<file path="config.mk">
export PLATFORM = asap7
export DESIGN_NAME = wb_rr_arbiter
export DESIGN_NICKNAME = d
export VERILOG_FILES = /design/src/rtl/wb_bus_pkg.sv /design/src/rtl/rr_pick.sv /design/src/rtl/wb_rr_arbiter.sv
export SDC_FILE = /design/constraint.sdc
export NUM_CORES = 1
export LEC_CHECK = 0
export ABC_AREA = 1
export BUFFER_PORTS_ARGS = -buffer_cell BUFx2_ASAP7_75t_R
export CORE_MARGIN = 0.75
export CORE_UTILIZATION = 33
export CORNER = BC
export DETAILED_ROUTE_END_ITERATION = 10
export PLACE_DENSITY = 0.84
export SLEW_MARGIN = 20
export SYNTH_ARGS = -nofsm -noshare
export SYNTH_HDL_FRONTEND = slang
export SYNTH_SLANG_ARGS = --single-unit
</file>
<file path="constraint.sdc">
# times in ps, capacitances in fF
create_clock -name clk -period 180 [get_ports clk]
set_input_delay 9 -clock clk [delete_from_list [all_inputs] [get_ports clk]]
set_output_delay 9 -clock clk [all_outputs]
set_load 5 [all_outputs]
</file>
<file path="src/rtl/wb_bus_pkg.sv">
//==============================================================================
// Module   : wb_bus_pkg
// Purpose  : Peripheral-segment Wishbone constants and arbiter state encoding.
// Revision : 1.0 - initial release
//==============================================================================
`default_nettype none

package wb_bus_pkg;

  localparam int WB_ADDR_W = 32;
  localparam int WB_DATA_W = 32;

  localparam logic [31:0] GPIO_MEM_ADDR   = 32'h8000_1000;
  localparam logic [31:0] GPIO_IDR_OFFSET = 32'h0000_0000;
  localparam logic [31:0] GPIO_ODR_OFFSET = 32'h0000_0004;

  // Read data returned to a master whose cycle had to be terminated.
  localparam logic [31:0] WB_BUS_ERR_DATA = 32'hFFFF_FFFF;

  typedef enum logic [0:0] {
    IDLE = 1'b0,
    BUSY = 1'b1
  } arb_state_t;

endpackage

`default_nettype wire

</file>
<file path="src/rtl/rr_pick.sv">
//==============================================================================
// Module   : rr_pick
// Purpose  : Round-robin pick: first request after last_idx, one-hot + index.
// Revision : 1.0 - initial release
//==============================================================================
`default_nettype none

module rr_pick #(
  parameter int NUM_MASTERS = 2,
  parameter int IDX_W       = 1
) (
  input  logic [NUM_MASTERS-1:0] req,
  input  logic [IDX_W-1:0]       last_idx,
  output logic [NUM_MASTERS-1:0] grant,
  output logic [IDX_W-1:0]       idx,
  output logic                   valid
);

  logic [IDX_W-1:0] cand;

  // Scan starts one past the previous owner, so the previous owner comes last.
  always_comb begin
    grant = '0;
    idx   = '0;
    valid = 1'b0;
    cand  = '0;
    for (int i = 1; i <= NUM_MASTERS; i++) begin
      cand = IDX_W'((int'(last_idx) + i) % NUM_MASTERS);
      if (!valid && req[cand]) begin
        valid       = 1'b1;
        grant[cand] = 1'b1;
        idx         = cand;
      end
    end
  end

endmodule

`default_nettype wire

</file>
<file path="src/rtl/wb_rr_arbiter.sv">
//==============================================================================
// Module   : wb_rr_arbiter
// Purpose  : Round-robin Wishbone classic arbiter, whole cyc-framed ownership.
//            Optional stalled-strobe timeout enabled by WB_ARB_TIMEOUT_EN.
// Revision : 1.0 - initial release
//==============================================================================
`default_nettype none

module wb_rr_arbiter
  import wb_bus_pkg::*;
#(
  parameter int NUM_MASTERS    = 2,
  parameter int ADDR_W         = WB_ADDR_W,
  parameter int DATA_W         = WB_DATA_W,
  parameter int TIMEOUT_CYCLES = 16
) (
  input  logic                          clk,
  input  logic                          rst,
  input  logic [NUM_MASTERS-1:0]        m_cyc_i,
  input  logic [NUM_MASTERS-1:0]        m_stb_i,
  input  logic [NUM_MASTERS-1:0]        m_we_i,
  input  logic [NUM_MASTERS*ADDR_W-1:0] m_adr_i,
  input  logic [NUM_MASTERS*DATA_W-1:0] m_dat_i,
  output logic [DATA_W-1:0]             m_dat_o,
  output logic [NUM_MASTERS-1:0]        m_ack_o,
  output logic                          s_cyc_o,
  output logic                          s_stb_o,
  output logic                          s_we_o,
  output logic [ADDR_W-1:0]             s_adr_o,
  output logic [DATA_W-1:0]             s_dat_o,
  input  logic [DATA_W-1:0]             s_dat_i,
  input  logic                          s_ack_i,
  output logic [NUM_MASTERS-1:0]        grant_o,
  output logic                          timeout_o
);

  localparam int IDX_W = (NUM_MASTERS > 1) ? $clog2(NUM_MASTERS) : 1;

  arb_state_t             r_state, w_state_nxt;
  logic [NUM_MASTERS-1:0] r_grant, w_grant_nxt;
  logic [IDX_W-1:0]       r_gidx, w_gidx_nxt;
  logic [IDX_W-1:0]       r_last_idx, w_last_idx_nxt;

  logic [NUM_MASTERS-1:0] w_pick_grant;
  logic [IDX_W-1:0]       w_pick_idx;
  logic                   w_pick_valid;

  logic                   w_busy;
  logic                   w_own_cyc;
  logic                   w_own_stb;
  logic                   w_timeout;

  logic [ADDR_W-1:0]      w_adr_arr [NUM_MASTERS];
  logic [DATA_W-1:0]      w_dat_arr [NUM_MASTERS];

  for (genvar gi = 0; gi < NUM_MASTERS; gi++) begin : g_unpack
    assign w_adr_arr[gi] = m_adr_i[gi*ADDR_W +: ADDR_W];
    assign w_dat_arr[gi] = m_dat_i[gi*DATA_W +: DATA_W];
  end

  rr_pick #(
    .NUM_MASTERS (NUM_MASTERS),
    .IDX_W       (IDX_W)
  ) u_pick (
    .req      (m_cyc_i),
    .last_idx (r_last_idx),
    .grant    (w_pick_grant),
    .idx      (w_pick_idx),
    .valid    (w_pick_valid)
  );

  // Outputs are masked while rst is high so an aborted transfer never acks.
  assign w_busy    = (r_state == BUSY) && !rst;
  assign w_own_cyc = m_cyc_i[r_gidx];
  assign w_own_stb = m_stb_i[r_gidx];
  assign grant_o   = rst ? '0 : r_grant;
  assign timeout_o = w_timeout;

`ifdef WB_ARB_TIMEOUT_EN
  localparam int TO_W = (TIMEOUT_CYCLES > 1) ? $clog2(TIMEOUT_CYCLES) : 1;

  logic [TO_W-1:0] r_to_cnt, w_to_cnt_nxt;
  logic            w_stall;

  assign w_stall   = w_busy && w_own_cyc && w_own_stb && !s_ack_i;
  assign w_timeout = w_stall && (r_to_cnt == TO_W'(TIMEOUT_CYCLES - 1));

  always_comb begin
    w_to_cnt_nxt = '0;
    if (w_stall && !w_timeout) begin
      w_to_cnt_nxt = r_to_cnt + 1'b1;
    end
  end

  always_ff @(posedge clk) begin
    if (rst) begin
      r_to_cnt <= '0;
    end else begin
      r_to_cnt <= w_to_cnt_nxt;
    end
  end
`else
  // No counter: a silent slave stalls the owner; the limit has no effect.
  assign w_timeout = (TIMEOUT_CYCLES < 0);
`endif

  always_comb begin
    w_state_nxt    = r_state;
    w_grant_nxt    = r_grant;
    w_gidx_nxt     = r_gidx;
    w_last_idx_nxt = r_last_idx;
    s_cyc_o        = 1'b0;
    s_stb_o        = 1'b0;
    s_we_o         = 1'b0;
    s_adr_o        = '0;
    s_dat_o        = '0;
    m_ack_o        = '0;
    m_dat_o        = '0;

    case (r_state)
      IDLE: begin
        if (w_pick_valid) begin
          w_state_nxt = BUSY;
          w_grant_nxt = w_pick_grant;
          w_gidx_nxt  = w_pick_idx;
        end
      end
      BUSY: begin
        if (w_busy) begin
          s_cyc_o = w_own_cyc;
          s_stb_o = w_own_stb && !w_timeout;
          s_we_o  = m_we_i[r_gidx];
          s_adr_o = w_adr_arr[r_gidx];
          s_dat_o = w_dat_arr[r_gidx];
          m_dat_o = w_timeout ? DATA_W'(WB_BUS_ERR_DATA) : s_dat_i;
          // A stray slave ack after the owner dropped stb is not forwarded.
          if (w_own_cyc && w_own_stb && (s_ack_i || w_timeout)) begin
            m_ack_o = r_grant;
          end
        end
        if (!w_own_cyc) begin
          w_state_nxt    = IDLE;
          w_grant_nxt    = '0;
          w_last_idx_nxt = r_gidx;
        end
      end
      default: begin
        w_state_nxt = IDLE;
        w_grant_nxt = '0;
      end
    endcase
  end

  always_ff @(posedge clk) begin
    if (rst) begin
      r_state    <= IDLE;
      r_grant    <= '0;
      r_gidx     <= '0;
      r_last_idx <= IDX_W'(NUM_MASTERS - 1);
    end else begin
      r_state    <= w_state_nxt;
      r_grant    <= w_grant_nxt;
      r_gidx     <= w_gidx_nxt;
      r_last_idx <= w_last_idx_nxt;
    end
  end

endmodule

`default_nettype wire
</file>
# Word level (Yosys, flattened, before mapping)
# Index checks and enable logic that the tools add are counted.
# classes
addsub,2
order_cmp,6
n_eq_ne,2
n_mux,48
bitwise_logic,4
n_reduce_logical,11
# ops
cell,n
$mux W32,12
$mux W1,24
$mux W2,8
$logic_and A1 B1 Y1,6
$lt A1 B2 Y1 const B,3
$reduce_and A2 Y1,3
$pmux W2 S2,1
$add A1 B1 Y1 const B,2
$demux W1 S1,2
$ge A1 B1 Y1 const B,2
$ge A2 B2 Y1 const B,1
$logic_not A1 Y1,2
$ne A2 B1 Y1 const B,1
$ne A2 B2 Y1 const B,1
$not A1 Y1,2
$not A1 Y2,1
$or A2 B2 Y2,1
$pmux W1 S2,1
# totals
register_bits,5
in_bits,169
output_inout_bits,104
wordCells,77

# Longest topological paths before layout
# Gate-level depths: netlist of run 1.
# logic_depth
ltp_word,10
mapped_depth,7
depth_no_buf,6

# Cells and area by module
# From an unflattened synthesis of run 1, not the netlist that was laid out.
# hier_totals
cells_unflattened,237
area_unflattened_um2,24.203
# by_module_without_submodules
mod,n_inst,cells_per_inst,area_each_um2,seq_area_each_um2
wb_rr_arbiter,1,230,23.547,1.458
rr_pick,1,7,0.656,0.000

# Least setup slack after synthesis of run 1
# OpenSTA, ideal clock, no wires.
# synth_timing
path_type,register -> output
start,register r_state
end,output port m_dat_o[21]
t_arrival_ps,133.0
required_ps,171.0
slack_ps,38.0
stages_incl_launch_ff,5
path_buffers,2
cell_sequence,DFFHQNx1 > NOR2x2 > BUFx6f > BUFx6f > AND2x2
# synth_between
elab_chain_cells,3
# synth_rtl
element,line_no,text
start: declaration,wb_rr_arbiter.sv:39,"arb_state_t r_state, w_state_nxt;"
start signal: assignment,wb_rr_arbiter.sv:161,r_state <= w_state_nxt;
$logic_and A1 B1 Y1,wb_rr_arbiter.sv:73,assign w_busy = (r_state == BUSY) && !rst;
$mux W32,wb_rr_arbiter.sv:129,if (w_busy) begin
$mux W32 (*),wb_rr_arbiter.sv:120,case (r_state)
end: declaration,wb_rr_arbiter.sv:24,"output logic [DATA_W-1:0] m_dat_o,"
# Every way passes the cells marked *; elsewhere a longest branch is shown, timed or not.

# Worst setup path after layout of run 1
# layout_timing
start,register r_gidx
end,output port m_ack_o[0]
# layout_between
elab_chain_cells,7
elab_cells_between_ends,9
classes_between,7 x mux; 2 x reduce/logical
# layout_rtl
element,line_no,text
start: declaration,wb_rr_arbiter.sv:41,"logic [IDX_W-1:0] r_gidx, w_gidx_nxt;"
start signal: assignment,wb_rr_arbiter.sv:163,r_gidx <= w_gidx_nxt;
"$mux W1, on equally long branches (2 in series)","wb_rr_arbiter.sv:74, wb_rr_arbiter.sv:75",
$logic_and A1 B1 Y1 (*) (2 in series),wb_rr_arbiter.sv:137,if (w_own_cyc && w_own_stb && (s_ack_i || w_timeout)) begin
$mux W2 (*),wb_rr_arbiter.sv:137,
$mux W2 (*),wb_rr_arbiter.sv:129,
$mux W2 (*),wb_rr_arbiter.sv:120,
end: declaration,wb_rr_arbiter.sv:25,"output logic [NUM_MASTERS-1:0] m_ack_o,"
# Every way passes the cells marked *; elsewhere a longest branch is shown, timed or not. The select of a mux whose other input is x is not followed.

==> impl_metrics.yaml, run 1 <==
drt:
  wl_m2_um: 322
  wl_m4_um: 182
  drcViolationCount: 0
  vias: 3510
  wl_m3_um: 482
  first_pass_iters: 2
  via_per_inst: 6.23
  initialDrtViolationCount: 92
  ant_nets: 0
  wirelength_um: 1100
  routedWlPerCell_um: 1.96
worst_setup_path:
  cpMostUsedCell: "NOR2x1"
  crit_family: "simple AND/OR/NAND/NOR gates"
  crit_path_max_fanout: 4
  critPathRequiredTime_ps: 171
  arrival_ps: 173
  worst-path-stages: 7
  cp_cell_sequence: "BUFx6f -> NOR2x1 -> NOR2x1 -> NAND2x1 -> OR2x2 -> NOR2x1 -> BUFx3"
  worst-setup-path-type: "reg2out"
  path_buf_inv: 2
  critical_path.max_stage_delay_ps: 43
  worstSetupStartpointType: "flop"
  end_kind: "primary output"
  r2r.worst_path.cells: 7
  crit_slowest_cell: "DFFHQNx2"
timing:
  skew_ps: 1.09
  setup_slack_ps: -1.71
  rsz0062_at_grt: "true"
  tightest_slew_ps: 43.6
  fin_crit_sh_pct: 101
  max_slew_margin_pct: 86.4
  finalSetupViolations: 11
  period_minus_slack_ps: 182
  drv_slew: 0
  finalHoldViolCount: 0
  clock.fmax_mhz: 5500
clock_network:
  cts-htree-levels: 1
  cts_sinks: 5
  cts.hold.buffers_added: 0
  tritoncts: "built"
  clk_path_buf_depth: 2
  root_buffer: "BUFx2"
  cts_buffers: 3
  clkTransAtPathRegs_ps: 9
  clk_latency_ps: 26
global_route:
  grt_use_total_pct: 11.7
  grt_overflow: 0
  grt_max_degree: 37
  grt_pass1_wl_um: 1520
  grt_pass1_vias: 3416
synth:
  ys_ff_latch: 5
  syn_area_per_cell_um2: 0.102
  netlist_area_um2: 23.6
  yosysWarnings: 1
  seq_area_frac_synth_pct: 6.18
  synth_cells: 232
  synthesis.nets: 401
  ys_types: 19
placement:
  io_buffers: 271
  place_congestion: 0.624
  dpl-instance-area_um2: 43.3
  dp.cells: 545
  dpl.hpwl_um: 860
layout:
  antennaDiodeCount: 0
  nFillCells: 350
  fin_area_um2: 50.5
  nNetsFinal: 671
  most-common-layout-cells: "BUFx2 (209), OA21x2 (130), BUFx6f (65)"
  layout-area-overhead-vs-synth_pct: 114
  final_common_cell: "BUFx2"
  instances_no_fill: 563
  drive_gt1_share_pct: 93.4
die:
  initial_utilization_pct: 33.5
  die_y_um: 9.96
  io_pins: 273
  dieWidth_um: 9.96
  core_area_um2: 70.5
  die_area_um2: 99.1
  fp-row-count: 31
flow_run:
  maxCapViolCount: 0
min_path:
  hold_depth: 2
  hold_class: "in2reg"
power_and_ir_drop:
  pwr_density_cell_nw_per_um2: 10400
  irDropWorstVdd_v: 0.00263
  p_leak_nw: 41.8
outcome:
  status: "finished with violations"
  violations: "negative setup slack"
-- where the power goes --
group | leakage (nW) | switching, mW | internal, mW
logic | 40.8 | 0.188 | 0.240
clock network | 0.174 | 0.0177 | 0.0291
registers | 0.856 | 0.00251 | 0.0471
-- area by class of cell --
| class | count | area, um^2 | share of cell area, % |
|---|---|---|---|
| flip-flops and latches | 5 | 1.49 | 2.95 |
| well taps | 62 | 1.81 | 3.58 |
| clock buffers | 4 | 0.292 | 0.578 |
| repair buffers | 292 | 27.3 | 54.2 |
| inverters | 7 | 0.350 | 0.693 |
| multi-input cells | 192 | 19.1 | 37.9 |
| tie cells | 1 | 0.0437 | 0.0867 |
-- repair_timing --
action                     CTS  global route
cloned                       3             2
pin swaps                    3             3
resized for setup           19           193
setup buffers                7             3
setup endpoints to repair   77            62
-- sequential cells by signal (all words and copies together) (netlist names) --
register    cells
r_last_idx      1
r_grant         2
r_gidx          1
r_state         1
-- per-stage QoR --
step           setup slack (ps)  hold slack (ps)  util (%)  setup TNS (ps)  power (mW)
2_1_floorplan              38.0             17.6         -               0       0.284
3_3_place_gp               13.1             28.2      61.4               0       0.403
3_5_place_dp               12.0             28.4      61.4               0       0.407
4_1_cts                   -1.91           0.0572      64.1           -3.18       0.472
5_1_grt                   -8.38            0.747      71.6            -169       0.541
6_report                  -1.71           0.0579      71.6           -7.16       0.525
-- kinds of logic (layout without fill, tap and decap cells) --
group	count (synthesis)	in the layout	synth area share, %
other	1	1	0.185
AO/OA/AOI/OAI	140	140	60.8
buffers and inverters	34	303	13.0
flip-flops	5	5	6.18
AND/OR/NAND/NOR	52	52	19.8
-- routing by layer --
layer	vias up	part of all wire, %	track usage, %
M7	-	0	0
M6	0	0	0
M5	0	10	6.57
M4	139	17	7.20
M3	368	44	22.0
M2	1664	29	22.0
M1	1339	-	-
-- final timing paths --
kind	startpoint	to	slack, ps
setup / recovery	r_gidx$_SDFFE_PP0P_	m_ack_o[0]	-2
hold / removal	rst	r_grant[0]$_SDFFE_PP0P_	0.06
setup reg to reg	r_gidx$_SDFFE_PP0P_	r_grant[1]$_SDFFE_PP0P_	41
hold reg to reg	r_last_idx$_SDFFE_PP1P_	r_grant[0]$_SDFFE_PP0P_	49
-- synth_stat cells --
| cell | n | area share, % |
|---|---|---|
| AND2x2 | 35 | 13 |
| INVx2 | 1 | 0.25 |
| NOR2x1 | 7 | 2.6 |
| OR2x2 | 1 | 0.37 |
| OAI21x1 | 2 | 0.99 |
| NOR2x2 | 1 | 0.62 |
| DFFHQNx1 | 5 | 6.2 |
| TIELOx1 | 1 | 0.19 |
| OAI22x1 | 1 | 0.62 |
| BUFx2 | 15 | 4.6 |
| INVx1 | 6 | 1.1 |
| AO21x1 | 4 | 1.5 |
| BUFx4f | 1 | 0.49 |
| OA21x2 | 130 | 56 |
| BUFx3 | 1 | 0.37 |
| NAND2x1 | 7 | 2.6 |
| BUFx6f | 10 | 6.2 |
| AOI21x1 | 3 | 1.5 |
| NAND3x1 | 1 | 0.68 |
(Power assumes the default switching activity.)
==> run 2, diff against run 1 <==
CORE_ASPECT_RATIO = 0.5   (was default)
SKIP_LAST_GASP = 1   (was default)
==> run 2 against run 1 <==
Against the previous run: the flow still finishes with violations (negative setup slack); critical path depth increased by 1; power increased by 13%; clock skew decreased by 0.29 ps; combinational power increased by 12%; first-iteration DRC count decreased by 66%; worst hold slack improved by 1.7 ps; sequential power about the same; cell count increased by 0.89%; largest cell class unchanged; count of clock-buffer cells in the layout unchanged.
==> impl_metrics.yaml, run 2 (synthesis gave the netlist of run 1 again) <==
timing:
  skew_ps: 0.798
  tightest_slew_ps: 37.1
  finalSetupViolations: 75
  period_minus_slack_ps: 193
  whs_ps: 1.74
  finalHoldViolCount: 0
  drv_slew: 0
  clock.fmax_mhz: 5190
  rsz0062_at_grt: "true"
  fin_crit_sh_pct: 107
  setup_slack_ps: -12.6
  max_slew_margin_pct: 88.4
clock_network:
  clkTransAtPathRegs_ps: 8
  clk_latency_ps: 33
  cts-htree-levels: 1
  cts_buffers: 3
  cts_sinks: 5
  clk_path_buf_depth: 2
  tritoncts: "built"
  root_buffer: "BUFx4"
die:
  io_pins: 273
  core_area_um2: 67.7
  fp-row-count: 21
  die_y_um: 7.48
  initial_utilization_pct: 34.9
  die_area_um2: 101
  dieWidth_um: 13.5
power_and_ir_drop:
  irDropWorstVdd_v: 0.00502
  p_leak_nw: 47.4
  pwr_density_cell_nw_per_um2: 10900
worst_setup_path:
  worst-setup-path-type: "reg2out"
  cp_cell_sequence: "BUFx3 -> BUFx6f -> NAND2x2 -> OAI21x1 -> NAND2x1 -> OR2x2 -> NOR2x1 -> BUFx3"
  critPathRequiredTime_ps: 171
  crit_family: "buffers and inverters"
  crit_path_max_fanout: 5
  cpMostUsedCell: "BUFx3"
  arrival_ps: 184
  path_buf_inv: 3
  critical_path.max_stage_delay_ps: 45
  end_kind: "primary output"
  worstSetupStartpointType: "flop"
  crit_slowest_cell: "DFFHQNx2"
placement:
  pre_cts_ws_ps: 10.7
  dpl.hpwl_um: 858
  io_buffers: 271
  dpl-instance-area_um2: 42.9
  place_congestion: 0.570
flow_run:
  maxCapViolCount: 0
drt:
  wirelength_um: 1260
  via_per_inst: 6.60
  first_pass_iters: 4
  routedWlPerCell_um: 2.21
  ant_nets: 0
  drcViolationCount: 0
  initialDrtViolationCount: 31
  vias: 3747
global_route:
  grt_use_total_pct: 13.0
  grt_pass1_wl_um: 1680
  grt_pass1_vias: 3643
  grt_overflow: 0
  grt_max_degree: 32
layout:
  most-common-layout-cells: "BUFx2 (195), OA21x2 (130), BUFx6f (63)"
  nFillCells: 343
  antennaDiodeCount: 0
  fin_area_um2: 54.4
  drive_gt1_share_pct: 93.9
  top_register: "r_grant"
  layout-area-overhead-vs-synth_pct: 131
  final_common_cell: "BUFx2"
  nNetsFinal: 696
  largest_reg_flops: 2
outcome:
  violations: "negative setup slack"
  status: "finished with violations"
min_path:
  hold_class: "in2reg"
-- run 2: changes by cell type in the layout (fill, tap and decap cells not counted), sizes merged --
cell  change
BUF      +25
-- run 2: what timing repair did --
action | CTS | global route
hold buffers | 1 | 0
endpoints found under the hold margin | 4 | 0
setup buffers | 11 | 10
pin swaps | 1 | 9
gates resized for setup | 83 | 159
setup endpoints to repair | 101 | 88
gates cloned | 11 | 7
-- run 2: tightest hold or removal path, cell delays in order --
cell and delay [ps]:
BUFx2 13, AO21x1 15, AOI21x1 7
-- run 2: cell type report --
class	count	area (um^2)	share of cell area, %
tie	1	0.0437	0.0804
sequential	5	1.49	2.73
clock buffer	4	0.379	0.696
multi-input combinational	192	19.7	36.1
inverter	7	0.379	0.696
timing repair buffer	317	31.2	57.4
tap	42	1.22	2.25
-- run 2: power by group --
group | total (mW) | switching [mW] | internal (mW)
Sequential | 0.0497 | 0.00257 | 0.0472
Combinational | 0.481 | 0.203 | 0.277
Clock | 0.0636 | 0.0171 | 0.0465
-- run 2: path summary, 6_finish.rpt --
kind                                               from                       to  slack, ps  depth (start not counted)
worst max-delay path                r_gidx$_SDFFE_PP0P_               m_ack_o[1]        -13                          8
worst min-delay path                         m_cyc_i[1]  r_grant[0]$_SDFFE_PP0P_          2                          3
worst max register to register      r_gidx$_SDFFE_PP0P_      r_gidx$_SDFFE_PP0P_         35                          7
worst min register to register  r_last_idx$_SDFFE_PP1P_  r_grant[0]$_SDFFE_PP0P_         48                          2
-- run 2: through the flow --
| stage | utilization (%) | instances | TNS (ps) | total power, mW |
|---|---|---|---|---|
| global placement | 63.5 | 524 | 0 | 0.408 |
| global route | 80.4 | 568 | -950 | 0.611 |
| CTS | 71.6 | 551 | -576 | 0.532 |
| finish | 80.4 | 568 | -547 | 0.594 |
| floorplan | - | 232 | 0 | 0.284 |
| detailed placement | 63.5 | 524 | 0 | 0.410 |
-- run 2: per-layer routing --
metal / up-vias / GRT usage [%] / wire length (um)
M7: - / 0 / 0
M3: 384 / 23.5 / 528
M1: 1389 / - / -
M5: 0 / 10.9 / 186
M6: 0 / 0 / 0
M4: 225 / 5.65 / 149
M2: 1749 / 24.5 / 392
==> run 3, diff against run 2 <==
HOLD_SLACK_MARGIN = 15.0   (was default)
==> run 3 against run 2 <==
Against the previous run: the flow still finishes with violations (negative setup slack); wire length shrank 4.2%; sequential power about the same; die area unchanged; sequential share of layout area up 0.13 points; cell area is 4.7% lower; critical path depth unchanged; first-iteration DRC count is 16% higher; worst hold slack gained 14 ps; flip-flop and latch count did not move; critical path type unchanged; critical endpoint unchanged; largest power group unchanged.
==> impl_metrics.yaml, run 3 (synthesis gave the netlist of run 1 again) <==
outcome:
  status: "finished with violations"
  violations: "negative setup slack"
drt:
  routedWlPerCell_um: 2.12
  vias: 3715
  wl_m2_um: 370
  first_pass_iters: 2
  ant_nets: 0
  wirelength_um: 1200
  initialDrtViolationCount: 36
  wl_m3_um: 505
  drcViolationCount: 0
  wl_m4_um: 146
  via_per_inst: 6.54
die:
  die_area_um2: 101
  fp-row-count: 21
  initial_utilization_pct: 34.9
  core_area_um2: 67.7
  io_pins: 273
  die_y_um: 7.48
  dieWidth_um: 13.5
power_and_ir_drop:
  power_uw: 567
  p_leak_nw: 43.4
  pwr_density_cell_nw_per_um2: 10900
  irDropWorstVdd_v: 0.00494
timing:
  setup_slack_ps: -12.7
  rsz0062_at_grt: "true"
  tightest_slew_ps: 30.5
  max_slew_margin_pct: 90.5
  tns_ps: -504
  finalHoldViolCount: 0
  clock.fmax_mhz: 5190
  finalSetupViolations: 69
  drv_slew: 0
  fin_crit_sh_pct: 107
  whs_ps: 16.0
  period_minus_slack_ps: 193
  skew_ps: 0.938
worst_setup_path:
  crit_slowest_cell: "DFFHQNx2"
  path_buf_inv: 3
  critical_path.max_stage_delay_ps: 45
  crit_path_max_fanout: 5
  arrival_ps: 184
  critPathRequiredTime_ps: 171
  end_kind: "primary output"
  crit_family: "buffers and inverters"
  worstSetupStartpointType: "flop"
  worst-setup-path-type: "reg2out"
  cp_cell_sequence: "BUFx3 -> BUFx6f -> NAND2x2 -> OAI21x1 -> NAND2x1 -> OR2x2 -> NOR2x1 -> BUFx3"
  cpMostUsedCell: "BUFx3"
clock_network:
  cts-htree-levels: 1
  clk_path_buf_depth: 2
  tritoncts: "built"
  root_buffer: "BUFx4"
  cts_sinks: 5
  clk_latency_ps: 34
  cts_buffers: 3
  clkTransAtPathRegs_ps: 9
layout:
  instances_no_fill: 568
  fin_area_um2: 51.9
  final_common_cell: "BUFx2"
  top_register: "r_grant"
  largest_reg_flops: 2
  utilization_pct: 76.7
  most-common-layout-cells: "BUFx2 (220), OA21x2 (130), BUFx3 (49)"
  layout-area-overhead-vs-synth_pct: 120
  antennaDiodeCount: 0
  nNetsFinal: 696
  drive_gt1_share_pct: 93.9
global_route:
  grt_max_degree: 32
  grt_pass1_vias: 3691
  grt_use_total_pct: 13.1
  grt_overflow: 0
  grt_pass1_wl_um: 1700
placement:
  io_buffers: 271
  dpl-instance-area_um2: 42.9
  place_congestion: 0.570
  dp.cells: 524
  pre_cts_ws_ps: 10.7
  dpl.hpwl_um: 858
min_path:
  hold_class: "in2reg"
flow_run:
  maxCapViolCount: 0
==> run 3: cell count changes in the layout (fill, tap and decap cells not counted), moves of 3 or more <==
cell	previous run	this run
BUFx6f	63	28
BUFx2	195	220
BUFx4f	3	10
BUFx3	43	49
BUFx12f	10	7
==> run 3: timing repair <==
item                                    CTS  global route
pin swaps                                 1             6
setup buffers                            11            11
endpoints found under the setup margin  101            86
gates resized for setup                  83            72
hold endpoints to repair                  5             0
cloned                                   11             2
hold buffers                              7             0
==> run 3: path summary, 6_finish.rpt <==
path	cells after the start	to	slack [ps]	startpoint
max	8	m_ack_o[1]	-13	r_gidx$_SDFFE_PP0P_
min	4	r_state$_SDFF_PP0_	16	m_cyc_i[0]
max reg2reg	8	r_grant[1]$_SDFFE_PP0P_	24	r_gidx$_SDFFE_PP0P_
min reg2reg	2	r_last_idx$_SDFFE_PP1P_	51	r_last_idx$_SDFFE_PP1P_
==> run 3: where the power goes <==
group,switching (mW),internal [mW]
Combinational,0.198,0.256
Clock,0.0177,0.0465
Sequential,0.00259,0.0472
Total,0.218,0.349
==> run 3: cell type report <==
class                      instances  area [um^2]
fill                             361         15.8
inverter                           7        0.408
tap                               42         1.22
multi-input combinational        192         19.6
tie                                1       0.0437
timing repair buffer             317         28.7
sequential                         5         1.49
clock buffer                       4        0.379
==> run 3: routing by layer <==
layer	GRT usage [%]	share of wire [%]	vias to the layer above
M1	-	-	1389
M2	24.8	31	1734
M3	24.0	42	371
M4	5.53	12	221
M5	10.9	15	0
M6	0	0	0
M7	0	0	-
==> run 3: worst min-delay path, delay by kind of cell <==
family                 cells  cell delay (ps)
AO/OA/AOI/OAI              1                9
buffers and inverters      1               12
AND/OR/NAND/NOR            2               28
